$ cat src/rtl/iq_quant_packer.sv
// IQ quantiser/packer: {I,Q} reduced to B bits each, packed MSB-first; IQ_QUANT_ROUND_EN selects round-half-up with saturation.
// Latency 1 from completing sample to o_tvalid; i_tready = ~o_tvalid | o_tready, so input stalls only while a word is held.
module iq_quant_packer #(
  parameter int IN_WIDTH  = 32,
  parameter int OUT_WIDTH = 32,
  parameter int CNT_W     = $clog2(OUT_WIDTH/2+1)
) (
  input  logic                 clk,
  input  logic                 reset,
  input  logic [1:0]           mode,
  input  logic [IN_WIDTH-1:0]  i_tdata,
  input  logic                 i_tlast,
  input  logic                 i_tvalid,
  output logic                 i_tready,
  output logic [OUT_WIDTH-1:0] o_tdata,
  output logic                 o_tlast,
  output logic                 o_tvalid,
  input  logic                 o_tready,
  output logic [CNT_W-1:0]     o_tcount
);

  localparam int W = IN_WIDTH/2;
  localparam logic [CNT_W-1:0] N_B8 = CNT_W'(OUT_WIDTH/16);
  localparam logic [CNT_W-1:0] N_B4 = CNT_W'(OUT_WIDTH/8);
  localparam logic [CNT_W-1:0] N_B2 = CNT_W'(OUT_WIDTH/4);
  localparam logic [CNT_W-1:0] N_B1 = CNT_W'(OUT_WIDTH/2);

  // Returns the B-bit code right-aligned in 8 bits; mode 3 is sign only.
  function automatic logic [7:0] quant(input logic [W-1:0] c, input logic [1:0] m);
    int         b;
    logic [7:0] q;
`ifdef IQ_QUANT_ROUND_EN
    logic signed [W:0] inc, sum, r, maxv, minv;
    logic [7:0]        mask;
`endif
    b = 8 >> m;
    if (m == 2'd3) begin
      q = {7'd0, c[W-1]};
    end else begin
`ifdef IQ_QUANT_ROUND_EN
      inc  = (W > b) ? ((W+1)'(1) << (W-b-1)) : '0;
      sum  = $signed({c[W-1], c}) + inc;
      r    = sum >>> (W-b);
      maxv = ((W+1)'(1) << (b-1)) - (W+1)'(1);
      minv = ~maxv;
      if (r > maxv)      r = maxv;
      else if (r < minv) r = minv;
      mask = 8'((9'd1 << b) - 9'd1);
      q    = r[7:0] & mask;
`else
      q = 8'(c >> (W-b));
`endif
    end
    return q;
  endfunction

  logic [OUT_WIDTH-1:0] acc_q, acc_d, out_dat_q, out_dat_d, placed;
  logic [CNT_W-1:0]     fill_q, fill_d, out_cnt_q, out_cnt_d, fill_inc, n_samp;
  logic [1:0]           mode_q, mode_d, eff_mode;
  logic                 pkt_start_q, pkt_start_d;
  logic                 out_vld_q, out_vld_d, out_last_q, out_last_d;
  logic                 accept, complete;
  logic [7:0]           qi, qq;
  logic [15:0]          samp;
  int                   bw;

  assign i_tready = ~out_vld_q | o_tready;
  assign o_tvalid = out_vld_q;
  assign o_tdata  = out_dat_q;
  assign o_tlast  = out_last_q;
  assign o_tcount = out_cnt_q;

  always_comb begin
    eff_mode    = pkt_start_q ? mode : mode_q;
    bw          = 8;
    n_samp      = N_B8;
    case (eff_mode)
      2'd0:    begin bw = 8; n_samp = N_B8; end
      2'd1:    begin bw = 4; n_samp = N_B4; end
      2'd2:    begin bw = 2; n_samp = N_B2; end
      default: begin bw = 1; n_samp = N_B1; end
    endcase
    qi       = quant(i_tdata[IN_WIDTH-1 -: W], eff_mode);
    qq       = quant(i_tdata[W-1:0], eff_mode);
    samp     = ({8'd0, qi} << bw) | {8'd0, qq};
    // Slot k lives just below slot k-1, so the first sample lands in the MSBs.
    placed   = OUT_WIDTH'(samp) << (OUT_WIDTH - 2*bw*(int'(fill_q) + 1));
    fill_inc = fill_q + CNT_W'(1);
    accept   = i_tvalid & i_tready;
    complete = accept & (i_tlast | (fill_inc == n_samp));

    acc_d       = acc_q;
    fill_d      = fill_q;
    mode_d      = mode_q;
    pkt_start_d = pkt_start_q;
    out_vld_d   = out_vld_q;
    out_dat_d   = out_dat_q;
    out_cnt_d   = out_cnt_q;
    out_last_d  = out_last_q;

    if (accept) begin
      mode_d      = eff_mode;
      pkt_start_d = i_tlast;
      if (complete) begin
        acc_d  = '0;
        fill_d = '0;
      end else begin
        acc_d  = acc_q | placed;
        fill_d = fill_inc;
      end
    end

    if (complete) begin
      out_vld_d  = 1'b1;
      out_dat_d  = acc_q | placed;
      out_cnt_d  = fill_inc;
      out_last_d = i_tlast;
    end else if (o_tready) begin
      out_vld_d  = 1'b0;
    end
  end

  always_ff @(posedge clk or posedge reset) begin
    if (reset) begin
      acc_q       <= '0;
      fill_q      <= '0;
      mode_q      <= 2'd0;
      pkt_start_q <= 1'b1;
      out_vld_q   <= 1'b0;
      out_dat_q   <= '0;
      out_cnt_q   <= '0;
      out_last_q  <= 1'b0;
    end else begin
      acc_q       <= acc_d;
      fill_q      <= fill_d;
      mode_q      <= mode_d;
      pkt_start_q <= pkt_start_d;
      out_vld_q   <= out_vld_d;
      out_dat_q   <= out_dat_d;
      out_cnt_q   <= out_cnt_d;
      out_last_q  <= out_last_d;
    end
  end

endmodule

$ cat config.mk
export PLATFORM = asap7
export DESIGN_NAME = iq_quant_packer
export DESIGN_NICKNAME = d
export VERILOG_FILES = /design/src/rtl/iq_quant_packer.sv
export SDC_FILE = /design/constraint.sdc
export NUM_CORES = 1
export LEC_CHECK = 0
export ABC_AREA = 1
export CORE_MARGIN = 1.2
export CORE_UTILIZATION = 57
export CORNER = TC
export CTS_CLUSTER_DIAMETER = 25
export CTS_CLUSTER_SIZE = 30
export DETAILED_ROUTE_END_ITERATION = 10
export DONT_BUFFER_PORTS = 1
export GPL_TIMING_DRIVEN = 0
export PLACE_DENSITY = 0.77
export SYNTH_ARGS = -nofsm -noshare
export SYNTH_HDL_FRONTEND = slang
export SYNTH_SLANG_ARGS = --single-unit
export TNS_END_PERCENT = 5
$ cat constraint.sdc
# times in ps, capacitances in fF
create_clock -name clk -period 400 [get_ports clk]
set_input_delay 20 -clock clk [delete_from_list [all_inputs] [get_ports clk]]
set_output_delay 20 -clock clk [all_outputs]
set_load 2 [all_outputs]
# After elaboration in Yosys (flattened, before gate mapping)
# Cells that the tools add are included.
# op_classes
n_mul	1
addsub	4
n_shift	5
mux	9
eq_ne	4
reduce_logical	2
bitwise	7
# ops
op	n
right shift 16 x 32 -> 8 bit	2
2-to-1 mux 32 bit	1
bitwise OR 32 bit	1
<< shifter 16 x 32 -> 32 bit	1
<< shifter 8 x 32 -> 16 bit	1
right shift 4 x 2 -> 32 bit (first input constant)	1
subtractor 6 x 32 -> 32 bit (first input constant)	1
subtractor 7 x 32 -> 32 bit (first input constant)	1
multiplier 31 x 7 -> 31 bit	1
2-to-1 mux 8 bit	2
bitwise OR 16 x 8 -> 16 bit	1
one-hot mux 5 bit (3 select lines)	1
one-hot mux 4 bit (3 select lines)	1
adder 5 x 1 -> 6 bit (second input constant)	1
adder 5 x 1 -> 5 bit (second input constant)	1
== test 5 bit	1
2-to-1 mux 5 bit	1
== test 2 bit (second input constant)	2
AND 1 bit	2
== test 2 x 1 -> 1 bit (second input constant)	1
logical NOT 2 bit	1
2-to-1 mux 1 bit	2
2-to-1 mux 2 bit	1
bitwise OR 1 bit	2
other kinds (2)	2
# totals
reg_bits	79
out_inout_bits	40
word_cells	40
input_bits	39

# Longest topological paths before layout
# Gate-level depths: netlist (run 1).
# depth
word_depth	10
ltp_mapped	15
depth_no_buf	13

# Worst setup path after synthesis (run 1)
# Ideal clock, no wire load.
# synth_path
path_type	flip-flop to flip-flop
from	reg pkt_start_q
to	reg acc_q[21]
setup_time_ps	28.3
path_buffers	1
period_less_slack_ps	408.9
t_arrival_ps	380.5
stages_incl_launch_ff	14
path_slack_ps	-8.9
t_required_ps	371.7
cell_sequence	DFFASRHQNx1 > BUFx12f > OAI21x1 > NOR2x2 > NAND2x1 > NAND3x2 > NOR2x2 > AOI21x1 > NOR2x2 > AND2x4 > INVx5 > NOR2x2 > AOI21x1 > AOI211x1
# synth_via
elab_chain_len	10
word_cells_on_any_way	23
classes_between	add/sub (2); mul (1); eq/ne (4); shift (5); mux (6); bitwise (4); reduce/logical (1)
# synth_lines
element	line	text
from (decl)	60	logic pkt_start_q, pkt_start_d;
from (signal assigned)	137	pkt_start_q <= pkt_start_d;
2-to-1 mux 2 bit *	74	eff_mode = pkt_start_q ? mode : mode_q;
parallel branches: the longest is 8 deep, another holds subtractor 7 x 32 -> 32 bit	n/a	
2-to-1 mux 32 bit *	104	if (complete) begin
to (signal assigned)	125	acc_q <= '0;
to (signal assigned)	134	acc_q <= acc_d;
to (decl)	57	logic [OUT_WIDTH-1:0] acc_q, acc_d, out_dat_q, out_dat_d, placed;
# Every way passes the cells marked *.
# A chain may end at the register's enable or synchronous reset.

# Worst setup path in the final report (run 1)
# layout_path
from	reg pkt_start_q
to	reg acc_q[28]
# The elaborated chain is that of the path after synthesis.

==> results of run 1 <==
-- critical path, delay by kind of cell, from the launching register on --
kind / cells / cell delay, ps
compound gates: 2 / 63
flops: 1 / 68
buf+inv: 5 / 112
simple gates: 8 / 158
-- registers in the layout, summed over array words and instances, names as in the netlist --
register and count:
mode_q 2, o_tdata 32, fill_q 5, o_tlast 1
acc_q 32, o_tcount 5, o_tvalid 1, pkt_start_q 1
-- Yosys cell counts, types with 9 or more instances --
cell type     n  area share, %
NAND2x2       9            1.9
BUFx2        10            1.0
AOI21x1      65             11
AO21x1       31            3.9
NOR3x1        9            2.1
AND2x2       37            4.6
INVx1        92            5.8
NAND2x1      20            2.5
NOR2x2       15            3.1
DFFASRHQNx1  79             43
BUFx3        10            1.3
AOI211x1     12            3.0
NOR2x1       43            5.4
OAI21x1       9            1.5
-- metrics by stage --
step | cell area (um2) | util, % | setup slack [ps]
floorplan | 73.18 | - | -6.878
global placement | 75.51 | 63.78 | -36.92
detailed placement | 76.43 | 64.56 | -39.72
CTS | 81.66 | 68.98 | -21.06
global route | 81.81 | 69.10 | -40.25
finish | 81.81 | 69.10 | -24.21
-- routing by layer --
metal,global-route usage (%),wire length (um),vias up
M3,19.81,678,266
M1,-,-,1740
M6,0,0,0
M5,2.805,44,2
M7,0,0,-
M2,21.50,480,2612
M4,2.813,152,48
-- power groups by stage --
| stage | clock [mW] | combinational [mW] | sequential [mW] |
|---|---|---|---|
| after floorplan | 0 | 0.895 | 0.410 |
| after global placement | 0 | 0.981 | 0.416 |
| after detailed placement | 0 | 0.995 | 0.419 |
| after CTS | 0.150 | 1.06 | 0.412 |
| after global routing | 0.157 | 1.11 | 0.418 |
| final | 0.149 | 1.06 | 0.412 |
-- worst paths after layout --
check | from | end | slack [ps] | depth (start not counted)
setup / recovery | pkt_start_q | acc_q[28] | -24 | 15
hold / removal | i_tdata[24] | o_tdata[24] | 4 | 5
setup reg to reg | pkt_start_q | acc_q[28] | -24 | 15
hold reg to reg | acc_q[18] | acc_q[18] | 63 | 1
max in group asynchronous | reset | acc_q[30] | 330 | 6
min in group asynchronous | reset | o_tdata[20] | 13 | 5
-- cells by family after synthesis --
| logic type | after synthesis | share of synthesized area (%) |
|---|---|---|
| other | 1 | 0.06280 |
| buffers and inverters | 118 | 9.022 |
| AND/OR/NAND/NOR | 151 | 23.13 |
| flip-flops | 79 | 43.00 |
| XOR/XNOR | 5 | 1.151 |
| AO/OA/AOI/OAI | 140 | 23.63 |
-- cell type report --
class,instances,area [um2]
clock buffers,12,1.502
tie cells,79,3.455
clock inverters,2,0.1604
fillers,622,36.58
inverters,96,4.330
plain buffers,22,2.449
well taps,80,2.333
flip-flops and latches,79,29.95
multi-input cells,296,33.55
repair buffers,41,4.082
-- timing repair --
| action | CTS | global route |
|---|---|---|
| pin swaps | 15 | 0 |
| cloned | 3 | 0 |
| hold buffers | 19 | 0 |
| hold endpoints to repair | 93 | 0 |
| setup endpoints to repair | 76 | 76 |
| setup buffers | 15 | 1 |
| resized for setup | 16 | 2 |
-- cell usage in the layout (no fill, tap or decap), types with 3 or more instances in the layout --
cell type | synthesis | final
NAND2x2 | 9 | 12
BUFx2 | 10 | 28
AO22x1 | 8 | 8
AND2x2 | 37 | 37
AOI21x1 | 65 | 65
AND3x1 | 6 | 6
BUFx4 | 0 | 11
NOR2x1 | 43 | 43
NAND3x1 | 7 | 7
INVx2 | 3 | 3
AO21x1 | 31 | 31
NOR2x2 | 15 | 15
OAI21x1 | 9 | 9
NOR3x1 | 9 | 9
TIEHIx1 | 1 | 79
BUFx3 | 10 | 20
DFFASRHQNx1 | 79 | 79
XOR2x2 | 5 | 5
INVx1 | 92 | 91
OA21x2 | 5 | 5
NAND2x1 | 20 | 17
AOI211x1 | 12 | 12
BUFx6f | 0 | 7
OAI22x1 | 8 | 8
==> impl_metrics.toml, run 1 <==
[worst_setup_path]
crit_arrival_ps = 470
required_ps = 446
crit_chain = "BUFx12 > NAND2x2 > OAI21x1 > NAND2x2 > INVx2 > NOR2x1 > NOR3x1 > AND2x2 > AND4x1 > NOR2x1 > INVx2 > BUFx6f > BUFx12f > AO21x1 > NOR2x2"
worstPathMaxFanout = 6
critical_path.slowest_cell = "DFFASRHQNx1"
slowest_delay_ps = 68
crit_type = "reg2reg"
cp-start-kind = "flip-flop"
worstSetupEndpointType = "flip-flop"

[cells_and_area]
finalNetCount = 663
final_cells = 707
diodes = 0
areaGrowthSynthToFinish_pct = 17.46
drive_gt1_share_pct = 25.36

[global_route]
grt_pass1_vias = 4450
grt_pass1_wl_um = 2230
grt_use_total_pct = 9.598
grt-ovfl-total = 0
grt_max_degree = 25

[floorplan]
die_x_um = 13.45
start_util_pct = 58.83
die_area_um2 = 181.0
core_region_area_um2 = 118.4
fp-row-count = 40
ios = 79
die_h_um = 13.45

[outcome]
violations = "setup timing"
run_status = "complete, but fails checks"

[synth]
syn_area_per_cell_um2 = 0.1410
ys_async_sr_fraction_pct = 100.0
yosysWarnings = 1
synth_cells = 494
ys_ff_latch = 79
ys_seq_area_share_pct = 43.00
synth_area_um2 = 69.65
synth_ff_type = "DFFASRHQNx1"
synthDistinctLibCells = 30

[power_and_ir_drop]
p_seq_share_pct = 25.4
p_leak_nw = 52.73
ir_drop_v = 0.009166
p_clk_share_pct = 9.2
comb_power_share_pct = 65.4
switchingPower_mw = 0.8145
powerDensity_nw_per_um2 = 19810
internal_power_mw = 0.8060
switching_share_pct = 50.26
finalPower_mw = 1.621

[timing]
relSlewSlack_pct = 71.58
fin_crit_sh_pct = 106.1
post-route-min-period_ps = 424.2
finalWorstSetupSlack_ps = -24.21
setup_tns_ps = -1115
fmax_ghz = 2.357
rsz0062_at_grt = "yes"
hold_ws_ps = 3.571
setup_viol = 71
hold_viol_final = 0
fin_skew_ps = 3.882
max_slew.worst_pin.slew_ps = 90.94
slew_viol_final = 0

[detailed_routing]
wire_per_inst_um = 1.917
wl_um = 1355
vias_per_cell = 6.603
vias = 4668
first_pass_iters = 2
dr.first_iter.drc_count = 60
drc = 0
route.antenna.remaining_nets = 0

[placed_design]
dp_cells = 655
io_buffers = 0
place_congestion = 0.5710
place.detailed.hpwl_um = 1038

[clocking]
cts-root-buf = "BUFx4"
clk_pin_slew_worst_paths_ps = 25
cts.sinks = 79
tritoncts = "done"
clk_path_buf_depth = 2
htreeDepth = 3
cts_made_buffers = 9
insertion_delay_ps = 63

[min_path]
hold_path_class = "in2reg"

[job]
drv_cap = 0
No activity file was read; power rests on OpenSTA's default activity.
==> run 2: changes to the inputs <==
- CORE_ASPECT_RATIO: default -> 0.7
==> run 2 against run 1 <==
The run still ends with setup timing unresolved. Critical path depth fell by 1. Total power rose by 2.4%. Setup slack worse by 4.2 ps. Largest power group unchanged.
==> impl_metrics.toml, run 2 (synthesized netlist as in run 1, its figures left out) <==
[outcome]
run_status = "complete, but fails checks"
violations = "setup timing"

[timing]
hold_viol_final = 0
finalWorstSetupSlack_ps = -28.38
post-route-min-period_ps = 428.4
fin_crit_sh_pct = 107.1
slew_viol_final = 0
relSlewSlack_pct = 71.45
fmax_ghz = 2.334
rsz0062_at_grt = "yes"
hold_ws_ps = 4.992
max_slew.worst_pin.slew_ps = 91.36
setup_tns_ps = -1464
fin_skew_ps = 4.625
setup_viol = 74

[worst_setup_path]
crit_top_cell = "AOI21x1"
cp-startpoint = "pkt_start_q"
required_ps = 446
slowest_delay_ps = 69
cp-start-kind = "flip-flop"
timing.rr.start = "pkt_start_q"
timing.critical_path.max_delay_family = "compound AO/OA/AOI/OAI gates"
critical_path.slowest_cell = "DFFASRHQNx1"
crit_arrival_ps = 475
crit_chain = "BUFx12 > NAND2x2 > OAI21x1 > NAND2x2 > BUFx3 > OAI22x1 > NOR3x1 > AOI21x1 > NOR2x2 > BUFx3 > NAND2x1 > OAI22x1 > AOI21x1 > AOI21x1"
crit_buf_inv = 3
crit_type = "reg2reg"
worstSetupEndpointType = "flip-flop"
worstPathMaxFanout = 7

[detailed_routing]
vias_per_cell = 6.850
dr.first_iter.drc_count = 99
wl_m4_um = 174
drc = 0
wire_per_inst_um = 2.066
first_pass_iters = 2
vias = 4781
wl_m3_um = 651
wl_um = 1442
wl_m2_um = 573
route.antenna.remaining_nets = 0

[power_and_ir_drop]
p_leak_nw = 53.14
ir_drop_v = 0.006272
powerDensity_nw_per_um2 = 20310

[min_path]
hold_start = "i_tdata[30]"
hold_path_class = "in2reg"

[cells_and_area]
final_cell_area_um2 = 81.71
finalNetCount = 667
layout_common_cells = "INVx1 (91), DFFASRHQNx1 (79), TIEHIx1 (79)"
layout_commonest_cell = "INVx1"
diodes = 0
areaGrowthSynthToFinish_pct = 17.31
n_fill_cell = 622
drive_gt1_share_pct = 25.95
final_cells = 698

[floorplan]
start_util_pct = 59.57
die_area_um2 = 181.8
die_h_um = 11.65
die_x_um = 15.61
fp-row-count = 33
core_region_area_um2 = 116.9
ios = 79

[clocking]
htreeDepth = 3
cts-root-buf = "BUFx4"
cts.sinks = 79
clk_path_buf_depth = 2
clk_pin_slew_worst_paths_ps = 25
insertion_delay_ps = 65
cts_made_buffers = 9
tritoncts = "done"

[placed_design]
place.detailed.hpwl_um = 1073
io_buffers = 0
placed_area_um2 = 75.90
dp_cells = 641
place_congestion = 0.5712

[global_route]
busiest_layer = "M2"
grt_pass1_vias = 4447
grt_use_m4_pct = 3.702
grt_max_degree = 29
grt_use_m2_pct = 24.49
grt_pass1_wl_um = 2306
grt_use_total_pct = 9.926
grt-ovfl-total = 0
m3_usage_pct = 18.26

[job]
drv_cap = 0
[run 2: path summary, 6_finish.rpt]
check,to,slack (ps),depth (start not counted)
worst max-delay path,o_tdata[9],-28,14
worst min register to register,acc_q[4],63,1
max in group asynchronous,pkt_start_q,325,5
worst min-delay path,o_tdata[30],5,5
worst max register to register,o_tdata[9],-28,14
min in group asynchronous,o_tcount[2],14,5
[run 2: metal layers]
metal	up-vias	part of all wire (%)
M3	320	45
M7	-	0
M2	2664	40
M1	1749	-
M6	0	0
M5	2	2.9
M4	46	12
[run 2: power by group]
part | internal (mW) | switching [mW]
logic | 0.409 | 0.697
clock network | 0.0626 | 0.0793
registers | 0.355 | 0.0573
[run 2: final cells by class]
type | count | area, um2 | area share, %
Tap cell | 66 | 1.925 | 2.355
Multi-Input combinational cell | 296 | 33.55 | 41.06
Sequential cell | 79 | 29.95 | 36.65
Timing Repair Buffer | 45 | 4.389 | 5.371
Inverter | 96 | 4.345 | 5.318
Clock buffer | 12 | 1.341 | 1.642
Tie cell | 79 | 3.455 | 4.229
Buffer | 22 | 2.537 | 3.105
Clock inverter | 3 | 0.2187 | 0.2677
[run 2: worst min-delay path: cells and delay by family]
kind	cells	cell delay (ps)
buffers and inverters	2	25
AOI/OAI and AO/OA	3	41
[run 2: repair_timing]
item / in CTS / in global routing
setup buffers: 17 / 4
hold buffers: 19 / 0
hold endpoints to repair: 54 / 0
pin swaps: 14 / 8
gates cloned: 2 / 0
gates resized for setup: 11 / 8
setup endpoints to repair: 76 / 76
[run 2: per-stage QoR]
step | total power, mW | worst slack [ps] | util (%)
6_report | 1.659 | -28.38 | 69.88
5_1_grt | 1.720 | -42.99 | 69.88
4_1_cts | 1.621 | -24.21 | 69.32
3_5_place_dp | 1.415 | -43.31 | 64.92
3_3_place_gp | 1.400 | -37.89 | 64.23
2_1_floorplan | 1.305 | -6.878 | -
==> run 3: changes to the inputs <==
- PLACE_DENSITY: 0.77 -> 0.76
- SETUP_SLACK_MARGIN: default -> 30.0
==> run 3 against run 2 <==
The flow still finishes with violations (setup timing). Count of clock-buffer cells in the layout stayed put. Total power is 0.79% lower. Worst hold slack worse by 0.82 ps. Utilization is 0.10 points lower. First-iteration DRC count is 15% lower. Largest cell class unchanged.
==> impl_metrics.toml, run 3 (synthesized netlist as in run 1, its figures left out) <==
[outcome]
run_status = "complete, but fails checks"
violations = "setup timing"

[power_and_ir_drop]
powerDensity_nw_per_um2 = 20180
finalPower_mw = 1.646
p_leak_nw = 52.76
ir_drop_v = 0.006082

[cells_and_area]
finalNetCount = 661
postLayoutCoreUtil_pct = 69.78
final_cells = 691
areaGrowthSynthToFinish_pct = 17.14
layout_commonest_cell = "INVx1"
n_fill_cell = 621
diodes = 0
regArea_um2 = 29.95
final_cell_area_um2 = 81.59
layout_common_cells = "INVx1 (90), DFFASRHQNx1 (79), TIEHIx1 (79)"
drive_gt1_share_pct = 26.08
multiInputGateArea_um2 = 33.91

[clocking]
clk_path_buf_depth = 2
htreeDepth = 3
clk_pin_slew_worst_paths_ps = 25
insertion_delay_ps = 65
cts_made_buffers = 9
cts-root-buf = "BUFx4"
tritoncts = "done"
cts.sinks = 79

[timing]
slew_viol_final = 0
fin_crit_sh_pct = 103.5
fin_skew_ps = 4.641
post-route-min-period_ps = 413.9
hold_viol_final = 0
setup_viol = 62
hold_ws_ps = 4.172
relSlewSlack_pct = 70.37
finalWorstSetupSlack_ps = -13.88
fmax_ghz = 2.416
setup_tns_ps = -481.0
rsz0062_at_grt = "yes"
max_slew.worst_pin.slew_ps = 94.83

[global_route]
grt_use_m2_pct = 24.60
busiest_layer = "M2"
grt_pass1_wl_um = 2307
grt_use_m4_pct = 3.573
grt_use_total_pct = 9.939
m3_usage_pct = 18.09
grt-ovfl-total = 0
grt_max_degree = 33
grt_pass1_vias = 4462

[detailed_routing]
vias = 4713
wire_per_inst_um = 2.064
dr.first_iter.drc_count = 84
first_pass_iters = 4
vias_per_cell = 6.821
route.antenna.remaining_nets = 0
wl_um = 1426
drc = 0

[worst_setup_path]
r2r_cells = 14
worstReg2RegEnd = "fill_q[1]"
crit_type = "reg2reg"
cp-startpoint = "pkt_start_q"
required_ps = 457
crit_arrival_ps = 471
endpoint = "fill_q[1]"
cp-start-kind = "flip-flop"
ff2ff_setup_slack_ps = -14
worstSetupEndpointType = "flip-flop"
worstPathMaxFanout = 10
timing.rr.start = "pkt_start_q"

[floorplan]
die_h_um = 11.65
fp-row-count = 33
die_area_um2 = 181.8
ios = 79
core_region_area_um2 = 116.9
die_x_um = 15.61
start_util_pct = 59.57

[placed_design]
place_congestion = 0.5950
placed_area_um2 = 75.76
dp_cells = 640
place_worst_setup_slack_ps = -42.80
io_buffers = 0
place.detailed.hpwl_um = 1066

[job]
drv_cap = 0

[min_path]
hold_path_class = "in2reg"
whs_path_depth = 5
-- run 3: worst max-delay path, cell delays in order, from the launching register on --
cell and delay, ps:
DFFASRHQNx1 68, BUFx12 34, NAND2x2 13, OAI21x1 14
BUFx6f 24, NAND2x2 23, BUFx3 24, OAI22x1 14
NOR3x1 25, AND4x1 36, NOR2x1 23, INVx2 20
BUFx6f 24, BUFx3 35, OAI22x1 20
-- run 3: layout make-up --
cell class	count	area share [%]
Multi-Input combinational cell	296	41.57
Clock inverter	2	0.1966
Inverter	96	5.325
Buffer	22	3.109
Tie cell	79	4.235
Timing Repair Buffer	39	4.664
Clock buffer	12	1.841
Sequential cell	79	36.70
Tap cell	66	2.359
-- run 3: what timing repair did --
| item | 4_1_cts | 5_1_grt |
|---|---|---|
| hold buffers | 19 | 0 |
| pin swaps | 12 | 3 |
| gates resized for setup | 20 | 2 |
| setup buffers | 15 | 0 |
| cloned | 3 | 0 |
| endpoints found under the hold margin | 59 | 0 |
| setup endpoints to repair | 76 | 76 |
-- run 3: worst min-delay path by stage --
stage / to / startpoint / slack, ps
2_1_floorplan: o_tvalid / o_tready / 45
3_3_place_gp: o_tvalid / o_tready / 48
4_1_cts: o_tdata[30] / i_tdata[30] / 3
6_report: o_tdata[14] / i_tdata[30] / 4
3_5_place_dp: o_tdata[1] / reset / 30
5_1_grt: o_tdata[14] / i_tdata[30] / 0.9
-- run 3: power by group --
part / switching (mW) / internal [mW]
clock network: 0.0804 / 0.0719
logic: 0.692 / 0.390
registers: 0.0571 / 0.355
total: 0.830 / 0.817
-- run 3: layer usage --
metal | wire [um] | part of all wire, %
M4 | 188 | 13
M6 | 0 | 0
M7 | 0 | 0
M3 | 635 | 45
M5 | 54 | 3.8
M2 | 547 | 38
